[src/rtl/vme_master_pkg.sv]
// vme_master_pkg
// Shared definitions for the VME bus master: the transaction state
// encoding, the default A24 address modifier, the data pattern returned
// on any failed command, and the width of the per-state timeout counter.
// No ports; imported by vme_master.

package vme_master_pkg;

    typedef enum logic [2:0] {
        IDLE,
        SETUP,
        STROBE,
        RELEASE,
        DONE
    } state_t;

    // A24 non-privileged data access
    localparam logic [5:0] AM_CODE_DEFAULT = 6'h39;

    // Read data reported for timeouts, bus errors and illegal commands
    localparam logic [15:0] ERR_FILL = 16'hFFFF;

    // Width of the saturating per-state cycle counter
    localparam int unsigned TMO_W = 10;

endpackage

[src/rtl/vme_sync2.sv]
// vme_sync2
// Two-flop synchroniser for an asynchronous active-low slave response.
// Both flops reset to 1 so a reset never looks like an asserted response.
// Ports:
//   clk  in   system clock
//   rst  in   asynchronous active-high reset
//   d    in   asynchronous input
//   q    out  synchronised output, two cycles of latency

module vme_sync2 (
    input  logic clk,
    input  logic rst,
    input  logic d,
    output logic q
);

    logic meta;

    // First flop may go metastable; the second gives it a full cycle to settle.
    always_ff @(posedge clk or posedge rst) begin
        if (rst) begin
            meta <= 1'b1;
            q    <= 1'b1;
        end else begin
            meta <= d;
            q    <= meta;
        end
    end

endmodule

[src/rtl/vme_master.sv]
// vme_master
// Single-transaction A24/D16 VME bus master. A one-cycle command from the
// test controller launches one read or write; the master drives address,
// AM and WRITE for a setup period, asserts AS/DS, waits for DTACK or BERR
// (with timeout), releases the strobes, waits for the slave to release,
// and finally pulses a completion strobe back to the controller.
// Ports:
//   clk, rst                  clock and asynchronous active-high reset
//   vme_cmd                   one-cycle start pulse
//   vme_addr, vme_wr, vme_rd, vme_wr_data   command, sampled with vme_cmd
//   vme_cmd_rd                one-cycle completion pulse
//   vme_rd_data, vme_err      read data and error status of last command
//   busy                      command in progress
//   vme_a, vme_am, vme_as_n, vme_write_n, vme_ds_n   backplane control
//   vme_d_out, vme_d_oe, vme_d_in                    backplane data
//   vme_dtack_n, vme_berr_n   asynchronous slave responses

module vme_master
    import vme_master_pkg::*;
#(
    parameter int unsigned SETUP_CYC   = 2,
    parameter int unsigned TIMEOUT_CYC = 1023,
    parameter logic [5:0]  AM_CODE     = AM_CODE_DEFAULT
) (
    input  logic        clk,
    input  logic        rst,
    input  logic        vme_cmd,
    input  logic [22:0] vme_addr,
    input  logic        vme_wr,
    input  logic        vme_rd,
    input  logic [15:0] vme_wr_data,
    output logic        vme_cmd_rd,
    output logic [15:0] vme_rd_data,
    output logic        vme_err,
    output logic        busy,
    output logic [22:0] vme_a,
    output logic [5:0]  vme_am,
    output logic        vme_as_n,
    output logic        vme_write_n,
    output logic [1:0]  vme_ds_n,
    output logic [15:0] vme_d_out,
    output logic        vme_d_oe,
    input  logic [15:0] vme_d_in,
    input  logic        vme_dtack_n,
    input  logic        vme_berr_n
);

    // Counter values on which SETUP and the wait states end; the counter
    // reads 0 in the first cycle of each state.
    localparam logic [TMO_W-1:0] SETUP_LAST = TMO_W'(SETUP_CYC - 1);
    localparam logic [TMO_W-1:0] TMO_LAST   = TMO_W'(TIMEOUT_CYC - 1);

    state_t            state;
    state_t            next_state;
    logic [TMO_W-1:0]  cnt;
    logic              dtack_s;
    logic              berr_s;
    logic              lat_wr;

    logic              nx_wr;
    logic              nx_err;
    logic [15:0]       nx_rd_data;
    logic [22:0]       nx_a;
    logic [15:0]       nx_d_out;

    vme_sync2 u_sync_dtack (
        .clk (clk),
        .rst (rst),
        .d   (vme_dtack_n),
        .q   (dtack_s)
    );

    vme_sync2 u_sync_berr (
        .clk (clk),
        .rst (rst),
        .d   (vme_berr_n),
        .q   (berr_s)
    );

    // State register.
    always_ff @(posedge clk or posedge rst) begin
        if (rst) begin
            state <= IDLE;
        end else begin
            state <= next_state;
        end
    end

    // Next-state logic plus the next values of the latched command and the
    // status returned to the controller. BERR is tested before DTACK so a
    // simultaneous arrival reports an error.
    always_comb begin
        next_state = state;
        nx_wr      = lat_wr;
        nx_err     = vme_err;
        nx_rd_data = vme_rd_data;
        nx_a       = vme_a;
        nx_d_out   = vme_d_out;

        case (state)
            IDLE: begin
                if (vme_cmd) begin
                    nx_err = 1'b0;
                    if (vme_wr ^ vme_rd) begin
                        next_state = SETUP;
                        nx_wr      = vme_wr;
                        nx_a       = vme_addr;
                        nx_d_out   = vme_wr_data;
                    end else begin
                        next_state = DONE;
                        nx_err     = 1'b1;
                        nx_rd_data = ERR_FILL;
                    end
                end
            end
            SETUP: begin
                if (cnt == SETUP_LAST) begin
                    next_state = STROBE;
                end
            end
            STROBE: begin
                if (!berr_s) begin
                    next_state = RELEASE;
                    nx_err     = 1'b1;
                    nx_rd_data = ERR_FILL;
                end else if (!dtack_s) begin
                    next_state = RELEASE;
                    if (!lat_wr) begin
                        nx_rd_data = vme_d_in;
                    end
                end else if (cnt == TMO_LAST) begin
                    next_state = RELEASE;
                    nx_err     = 1'b1;
                    nx_rd_data = ERR_FILL;
                end
            end
            RELEASE: begin
                // A stuck slave response only ends the wait, it is not an error.
                if ((dtack_s && berr_s) || (cnt == TMO_LAST)) begin
                    next_state = DONE;
                end
            end
            DONE: begin
                next_state = IDLE;
            end
            default: begin
                next_state = IDLE;
            end
        endcase
    end

    // Per-state cycle counter: restarts on every state change, saturates.
    always_ff @(posedge clk or posedge rst) begin
        if (rst) begin
            cnt <= '0;
        end else if (next_state != state) begin
            cnt <= '0;
        end else if (cnt != '1) begin
            cnt <= cnt + 1'b1;
        end
    end

    // Registered outputs, decoded from the state being entered so that
    // the pins change in the same cycle the state does.
    always_ff @(posedge clk or posedge rst) begin
        if (rst) begin
            lat_wr      <= 1'b0;
            vme_err     <= 1'b0;
            vme_rd_data <= '0;
            vme_a       <= '0;
            vme_d_out   <= '0;
            vme_am      <= AM_CODE;
            vme_as_n    <= 1'b1;
            vme_ds_n    <= 2'b11;
            vme_write_n <= 1'b1;
            vme_d_oe    <= 1'b0;
            vme_cmd_rd  <= 1'b0;
            busy        <= 1'b0;
        end else begin
            lat_wr      <= nx_wr;
            vme_err     <= nx_err;
            vme_rd_data <= nx_rd_data;
            vme_a       <= nx_a;
            vme_d_out   <= nx_d_out;
            vme_am      <= AM_CODE;
            vme_as_n    <= (next_state != STROBE);
            vme_ds_n    <= (next_state == STROBE) ? 2'b00 : 2'b11;
            vme_write_n <= !(nx_wr && (next_state inside {SETUP, STROBE, RELEASE}));
            vme_d_oe    <= nx_wr && (next_state inside {SETUP, STROBE});
            vme_cmd_rd  <= (next_state == DONE);
            busy        <= (next_state != IDLE);
        end
    end

endmodule
[config.mk]
export PLATFORM = asap7
export DESIGN_NAME = vme_master
export DESIGN_NICKNAME = d
export VERILOG_FILES = /design/src/rtl/vme_master_pkg.sv /design/src/rtl/vme_sync2.sv /design/src/rtl/vme_master.sv
export SDC_FILE = /design/constraint.sdc
export NUM_CORES = 1
export LEC_CHECK = 0
export BUFFER_PORTS_ARGS = -buffer_cell BUFx3_ASAP7_75t_R
export CAP_MARGIN = 20
export CELL_PAD_IN_SITES_DETAIL_PLACEMENT = 0
export CELL_PAD_IN_SITES_GLOBAL_PLACEMENT = 1
export CORE_MARGIN = 3
export CORE_UTILIZATION = 45
export CORNER = BC
export CTS_BUF_LIST = BUFx8_ASAP7_75t_R
export DETAILED_ROUTE_END_ITERATION = 7
export GPL_TIMING_DRIVEN = 0
export PLACE_DENSITY = 0.95
export SYNTH_ARGS = -nofsm -noshare
export SYNTH_HDL_FRONTEND = slang
export SYNTH_HIERARCHICAL = 1
export SYNTH_MINIMUM_KEEP_SIZE = 0
export SYNTH_SLANG_ARGS = --single-unit
[constraint.sdc]
# times in ps, capacitances in fF
create_clock -name clk -period 410 [get_ports clk]
set_input_delay 41 -clock clk [delete_from_list [all_inputs] [get_ports clk]]
set_output_delay 41 -clock clk [all_outputs]
set_load 2 [all_outputs]
## After elaboration in Yosys (flattened, before gate mapping)

Cells that the tools add are included.

| cells by class | value |
|---|---|
| add/sub/neg operators | 1 |
| multiply operators | 0 |
| div/mod/pow operators | 0 |
| order comparisons | 0 |
| equality and inequality tests | 18 |
| shifts and indexed selects | 0 |
| mux-type cells | 27 |
| bitwise logic cells | 1 |
| reductions and logical operators | 14 |

Operators by type and width:

| cell | number |
|---|---|
| $mux 16 | 6 |
| $pmux 16 s2 | 1 |
| $mux 3 | 7 |
| $mux 10 | 2 |
| $eq 3x2->1 const B | 4 |
| $pmux 3 s4 | 1 |
| $add 10x1->10 const B | 1 |
| $eq 10x1->1 const B | 1 |
| $eq 10x10->1 const B | 1 |
| $ne 10x10->1 const B | 1 |
| $mux 1 | 8 |
| $ne 4x4->1 const B | 2 |
| $eq 3x1->1 const B | 2 |
| $ne 3x3->1 const B | 2 |
| $reduce_bool 2->1 | 3 |
| $reduce_bool 3->1 | 2 |
| $reduce_and 5->1 | 1 |
| $ne 2x2->1 const B | 2 |
| $reduce_and 4->1 | 1 |
| $eq 3x3->1 const B | 1 |
| $logic_and 1x1->1 | 3 |
| $logic_not 3->1 | 1 |
| $ne 3x2->1 const B | 1 |
| $ne 3x3->1 | 1 |
| 6 further kinds | 6 |

| word-level totals | value |
|---|---|
| flip-flop bits (word level) | 81 |
| bits in latches | 0 |
| memory bits (writable) | 0 |
| bits in read-only memories | 0 |
| input port bits | 62 |
| output and inout bits | 69 |
| logic and storage cells | 78 |
| memories | 0 |

## Depth between registers and ports, before layout

Gate-level depths: netlist of run 1.

| logic depth | value |
|---|---|
| depth after elaboration | 9 |
| mapped depth | 7 |
| mapped depth without buffers | 6 |

## Hierarchy

Netlist of run 1, hierarchy kept.

Modules (own cells, without submodules):

| module | times used | cells an instance | area an instance (µm²) | seq. area each (µm²) |
|---|---|---|---|---|
| vme_master | 1 | 364 | 51.482 | 28.052 |
| vme_sync2 | 2 | 6 | 1.021 | 0.758 |

## Worst setup path after synthesis of run 1

Ideal clock, no wire load.

| timing path | value |
|---|---|
| kind | register to register |
| from | register cnt[6] |
| to | register vme_rd_data[0] |
| library setup time | 14.7 ps |
| arrival time | 236.1 ps |
| slack | 159.3 ps |
| cell stages (with the launch flop) | 8 |
| path buffers | 1 |
| clock period less this slack | 250.7 ps |
| cell sequence | DFFASRHQNx1 OR4x1 OR5x1 OR2x2 AND3x1 AOI21x1 BUFx2 OA21x2 |

| between the ends | value |
|---|---|
| word-level cells in the longest chain between the ends | 3 |

RTL lines:

| item | RTL line | RTL |
|---|---|---|
| start: declaration | vme_master.sv:55 | `logic [TMO_W-1:0] cnt;` |
| start signal: assignment | vme_master.sv:159 | `cnt <= cnt + 1'b1;` |
| $eq 10x10->1 | vme_master.sv:131 | `end else if (cnt == TMO_LAST) begin` |
| $ne 4x4->1 (no line) | - |  |
| $reduce_and 5->1 (no line) | - |  |
| end signal: assignment | vme_master.sv:182 | `vme_rd_data <= nx_rd_data;` |
| end: declaration | vme_master.sv:33 | `output logic [15:0] vme_rd_data,` |

Every way passes these cells.
A chain may end at the register's enable or synchronous reset.

## Worst setup path in the final report of run 1

| timing path | value |
|---|---|
| from | register cnt[6] |
| to | register vme_rd_data[3] |

Same word-level chain as after synthesis.

==> qor.yml, run 1 <==
die_h_um: 16.91
post-route-min-period_ps: 272.5
die-area_um2: 285.8
global_route_wire_length_before_repair_um: 2159
ant_nets: 0
syn_avg_cell_area_um2: 0.1423
critical_path_buf_inv_count: 1
ioPinCount: 131
comb_power_share_pct: 49.3
power.static_leakage_uw: 0.03902
finalSetupTns_ps: 0
worstHoldPathCells: 2
cp_cell_sequence: "OR4x1 > OR5x1 > OR2x2 > AND3x1 > AOI21x1 > BUFx2 > OA21x2"
cts.repair.resized: 0
drc: 0
switching_power_share_of_the_total_pct: 34.34
cts_max_path_buffers: 2
ys_types: 25
path_clk_slew_ps: 13
yosys_warnings: 34
start_kind: "register"
outcome: "completed"
highest_achievable_clock_rate_ghz: 3.670
wl_per_cell_um: 2.084
internal_power_uw: 851.8
worstSetupPathType: "reg2reg"
finClkSkew_ps: 2.685
yosysMostFrequentCell: "DFFASRHQNx1_ASAP7_75t_R"
synth_flop_type: "DFFASRHQNx1_ASAP7_75t_R"
final_max_slew_viol_count: 0
clock-sinks: 78
r2r.worst_path.cells: 7
critical_path.slowest_cell: "DFFASRHQNx1_ASAP7_75t_R"
hp-class: "in2reg"
layout-area-overhead-vs-synth_pct: 36.39
ctsRootBufferMaster: "BUFx8_ASAP7_75t_R"
finalHoldViolations: 0
n_fill_cell: 626
m4WireLength_um: 220
post_synth_design_cell_area_um2: 53.52
place_hpwl_um: 1162
cts.htree.levels: 3
post-cts-setup-buffers: 0
critPathRequiredTime_ps: 437
worst_voltage_drop_across_the_vdd_grid_v: 0.007870
dieWidth_um: 16.91
worst-r2r-setup-slack_ps: 138
total_power_uw: 1297
number_of_register_bits_inferred_by_synthesis: 78
synthDominantCellAreaShare_pct: 55.24
viasPerCell: 6.037
worstPathArrival_ps: 300
antenna_cells: 0
final_layout_size_suffix_gt1_share_pct: 41.76
maxSlewHeadroom_pct: 80.22
detailroute.wirelength.m3_um: 595
ys_async_sr_fraction_pct: 100.0
synth_sequential_area_ratio_pct: 55.24
tritoncts: "done"
crit_end_element: "register"
drt-m2-wl_um: 472
detailedRoute.firstIterationViolations: 123
grt.total_usage_pct: 5.950
power_frac_clock_pct: 16.0
netlist_instances: 376
finalSetupViolations: 0
powerDensity_mw_per_mm2: 17770
grt_start_max_net_pins: 33
cts_made_buffers: 9
critical-path-top-delay-family: "simple AND/OR/NAND/NOR gates"
rr_startpoint: "cnt[6]"
crit_path_largest_cell_delay_ps: 58
finish.utilization_pct: 63.87
clk-insertion-delay-late_ps: 40
share_seq_of_total_power_pct: 34.7
tightestPinTransition_ps: 63.29
std_cell_rows: 39
core_area_um2: 114.3
reg2reg_to: "vme_rd_data[3]"
vias: 4099
floorplan.initialDensity_pct: 46.83
global_route.overflow_total: 0
port-buffer-count: 124
rsz0062_at_grt: "no"
hold_path_startpoint: "vme_berr_n"
number_of_maximum_capacitance_violations: 0
routed_wl_um: 1415
netlist_top_cells_count: "78 x DFFASRHQNx1_ASAP7_75t_R, 72 x INVx1_ASAP7_75t_R, 61 x OA21x2_ASAP7_75t_R"
globalplace.congestion: 0.5327
netSwitchingPower_uw: 445.6
drt_pass1_iterations: 3
grt_pass1_vias: 3884
synth_top_area_cell: "DFFASRHQNx1_ASAP7_75t_R"
hold_end: "u_sync_berr/meta"
timing.critical_path.fanout_max: 10
ys_top_cells_by_area: "DFFASRHQNx1_ASAP7_75t_R 55%, OA21x2_ASAP7_75t_R 12%, AO21x1_ASAP7_75t_R 6.7%"
design.final.nets: 658
post-route-period-util_pct: 66.46
==> layer usage <==
metal	part of all wire [%]	vias to the layer above	GRT usage (%)
M5	8.8	2	3.435
M7	0	-	0
M6	0	0	0
M1	-	1561	-
M3	42	306	10.24
M2	33	2150	12.01
M4	16	80	3.889
==> how the worst max path moves through the flow <==
stage,from,endpoint,cells past startpoint,slack [ps]
after floorplan,cnt[6],vme_rd_data[0],7,159
after global placement,rst,vme_write_n,2,109
after detailed placement,cnt[4],vme_rd_data[3],7,141
after CTS,cnt[6],vme_rd_data[2],7,138
after global routing,cnt[6],vme_rd_data[7],7,128
final,cnt[6],vme_rd_data[3],7,138
==> kinds of logic (layout without fill, tap and decap cells) <==
family	Yosys count	in the layout	share of synthesized area, %
other	4	84	0.3269
AOI/OAI and AO/OA	115	115	21.25
xor gates and xnor gates	2	2	0.5993
buffers and inverters	103	248	10.19
and+or+nand+nor	74	74	12.39
DFF	78	78	55.24
==> repair_timing <==
item	4_1_cts	5_1_grt
endpoints found under the setup margin	0	0
hold buffers	3	0
endpoints found under the hold margin	6	0
==> per-stage QoR <==
step | cell area (um^2) | setup slack [ps] | hold slack [ps] | cells
2_1_floorplan | 57.02 | 159.3 | 22.42 | 456
3_3_place_gp | 70.14 | 109.0 | 34.41 | 658
3_5_place_dp | 70.80 | 141.2 | 34.44 | 660
4_1_cts | 73.00 | 137.8 | 9.421 | 679
5_1_grt | 73.00 | 128.2 | 8.209 | 679
6_report | 73.00 | 137.5 | 10.50 | 679
==> power by group through the flow <==
stage | combinational, uW | sequential (uW) | clock [uW]
final | 640 | 450 | 208
after global routing | 674 | 455 | 219
after CTS | 648 | 451 | 211
after detailed placement | 645 | 457 | 0
after global placement | 635 | 458 | 0
after floorplan | 437 | 454 | 0
==> area by class of cell <==
| cell class | count | area [um^2] | share of cell area, % |
|---|---|---|---|
| Buffer | 25 | 1.866 | 2.556 |
| Clock buffer | 9 | 1.575 | 2.157 |
| Clock inverter | 7 | 0.4082 | 0.5592 |
| Inverter | 78 | 3.601 | 4.933 |
| Multi-Input combinational cell | 191 | 18.33 | 25.10 |
| Sequential cell | 78 | 29.57 | 40.50 |
| Tap cell | 78 | 2.274 | 3.116 |
| Tie cell | 84 | 3.674 | 5.033 |
| Timing Repair Buffer | 129 | 11.71 | 16.04 |
==> placed cells by master, fill, tap and decap left out, drive strengths merged, types with 8 or more instances in the layout <==
cell type / count
BUF: 163
INV: 85
TIEHI: 82
DFFASRHQN: 78
OA21: 61
AO21: 41
OR3: 26
NAND2: 13
AND3: 13
OR2: 8
==> registers in the layout, summed over array words and instances, names as in the netlist <==
| signal | cells |
|---|---|
| vme_d_oe | 1 |
| state | 3 |
| vme_err | 1 |
| vme_rd_data | 16 |
| lat_wr | 1 |
| u_sync_berr/q | 1 |
| cnt | 10 |
| vme_d_out | 16 |
| u_sync_dtack/q | 1 |
| vme_ds_n | 1 |
| u_sync_dtack/meta | 1 |
| u_sync_berr/meta | 1 |
| vme_a | 23 |
| vme_write_n | 1 |
| busy | 1 |
(Power assumes the default switching activity.)
==> inputs of run 2 (changes only) <==
--- a/config.mk
+++ b/config.mk
@@ -10,12 +10,12 @@
 export CELL_PAD_IN_SITES_DETAIL_PLACEMENT = 0
 export CELL_PAD_IN_SITES_GLOBAL_PLACEMENT = 1
 export CORE_MARGIN = 3
-export CORE_UTILIZATION = 45
+export CORE_UTILIZATION = 38
 export CORNER = BC
 export CTS_BUF_LIST = BUFx8_ASAP7_75t_R
 export DETAILED_ROUTE_END_ITERATION = 7
 export GPL_TIMING_DRIVEN = 0
-export PLACE_DENSITY = 0.95
+export PLACE_DENSITY = 0.91
 export SYNTH_ARGS = -nofsm -noshare
 export SYNTH_HDL_FRONTEND = slang
 export SYNTH_HIERARCHICAL = 1
==> constraint.sdc (replaced) <==
# times in ps, capacitances in fF
create_clock -name clk -period 240 [get_ports clk]
set_input_delay 24 -clock clk [delete_from_list [all_inputs] [get_ports clk]]
set_output_delay 24 -clock clk [all_outputs]
set_load 2 [all_outputs]
==> run 2 against run 1 <==
Fmax grew 14%. Clock skew decreased by 0.080 ps. Sequential share of layout area decreased by 2.2 points. Core utilization fell by 7.7 points.
==> qor.yml, run 2 (synthesized netlist as in run 1, its figures left out) <==
ctsRootBufferMaster: "BUFx8_ASAP7_75t_R"
design.final.nets: 709
number_of_maximum_capacitance_violations: 0
post-route-min-period_ps: 239.2
floorplan.initialDensity_pct: 38.98
rsz0062_at_grt: "yes"
timing.critical_path.fanout_max: 10
final_cell_mix: "134 x BUFx3_ASAP7_75t_R, 82 x TIEHIx1_ASAP7_75t_R, 78 x DFFASRHQNx1_ASAP7_75t_R"
path_clk_slew_ps: 13
clock-sinks: 78
final_layout_size_suffix_gt1_share_pct: 46.78
grt.total_usage_pct: 5.638
cts.htree.levels: 3
drc: 0
place_hpwl_um: 1172
largest_register: "vme_a"
grt_pass1_vias: 4249
die-area_um2: 319.3
finalSetupTns_ps: 0
finClkSkew_ps: 2.604
detailedRoute.firstIterationViolations: 87
vias: 4390
outcome: "completed"
viasPerCell: 5.949
ioPinCount: 131
std_cell_rows: 43
cp_cell_sequence: "OR4x1 > OR5x1 > AND3x1 > OA211x2 > XNOR2x2 > AND4x1"
dieWidth_um: 17.87
wl_per_cell_um: 2.030
antenna_cells: 0
layout-area-overhead-vs-synth_pct: 44.10
worst_hold_slack_ps: 3.076
tritoncts: "done"
finalHoldViolations: 0
crit_end_element: "register"
core_area_um2: 137.3
start_kind: "register"
cts_made_buffers: 9
global_route.overflow_total: 0
worstSetupPathType: "reg2reg"
cts_max_path_buffers: 2
post-route-cell-area_um2: 77.13
highest_achievable_clock_rate_ghz: 4.180
crit_path_largest_cell_delay_ps: 47
tightestPinTransition_ps: 128.1
port-buffer-count: 124
maxSlewHeadroom_pct: 59.97
critical_path.slowest_cell: "OR5x1_ASAP7_75t_R"
post-route-period-util_pct: 99.69
clk-insertion-delay-late_ps: 41
layout.cells.most_common: "BUFx3_ASAP7_75t_R"
drt_pass1_iterations: 4
largest_reg_flops: 23
die_h_um: 17.87
grt_start_max_net_pins: 41
power.static_leakage_uw: 0.04220
global_route_wire_length_before_repair_um: 2261
worst_voltage_drop_across_the_vdd_grid_v: 0.009462
worstPathArrival_ps: 266
finalSetupViolations: 0
hp-class: "in2reg"
largest_registers: "vme_a: 23 flops, vme_d_out: 16 flops, vme_rd_data: 16 flops"
n_fill_cell: 738
final_max_slew_viol_count: 0
critPathRequiredTime_ps: 267
post_dp_cell_area_um2: 70.76
ant_nets: 0
routed_wl_um: 1498
globalplace.congestion: 0.5420
powerDensity_mw_per_mm2: 29560
==> run 2: per-stage QoR <==
| step | total power [uW] | instances | setup WS (ps) | utilization, % |
|---|---|---|---|---|
| global route | 2364 | 738 | -2.181 | 56.18 |
| floorplan | 1526 | 456 | -7.656 | - |
| CTS | 2293 | 737 | 1.315 | 56.11 |
| finish | 2280 | 738 | 0.7517 | 56.18 |
| detailed placement | 1887 | 667 | -24.32 | 51.53 |
| global placement | 1874 | 666 | -43.56 | 51.29 |
==> run 2: path summary, 6_finish.rpt <==
check	from	to	slack, ps	cells past startpoint
worst min-delay path	vme_rd	lat_wr	3	3
worst max-delay path	cnt[4]	cnt[1]	0.8	6
min in group asynchronous	rst	u_sync_dtack/meta	6	4
worst max register to register	cnt[4]	cnt[1]	0.8	6
worst min register to register	u_sync_berr/meta	u_sync_berr/q	33	1
max in group asynchronous	rst	vme_ds_n[0]	137	4
==> run 2: worst max-delay path, delay by kind of cell (launching register included) <==
family | cells | cell delay (ps)
simple gates | 4 | 121
flops | 1 | 43
xor+xnor | 1 | 31
compound gates | 1 | 26
==> run 2: cell type report <==
class                           count  area [um^2]  share of cell area, %
Sequential cell                    78        29.57                  38.34
Multi-Input combinational cell    191        18.34                  23.78
Timing Repair Buffer              180        15.31                  19.85
Tie cell                           84        3.674                  4.764
Inverter                           78        3.601                  4.669
Tap cell                           86        2.508                  3.251
Clock buffer                       11        1.925                  2.495
Buffer                             25        1.910                  2.476
Clock inverter                      5       0.2916                 0.3781
==> run 2: report_power, final <==
group | switching (uW) | internal (uW)
clock | 173 | 213
combinational | 527 | 596
sequential | 70.8 | 700
total | 770 | 1510
==> run 2: what timing repair did <==
| action | CTS | global route |
|---|---|---|
| pin swaps | 2 | 5 |
| setup buffers | 8 | 1 |
| hold endpoints to repair | 46 | 0 |
| endpoints found under the setup margin | 27 | 11 |
| hold buffers | 46 | 0 |
| gates resized for setup | 1 | 0 |
==> run 2: layer usage <==
layer,wire length (um),global-route usage [%]
M4,182,3.038
M5,151,3.889
M3,628,9.970
M2,535,11.15
M6,0,0
M7,0,0
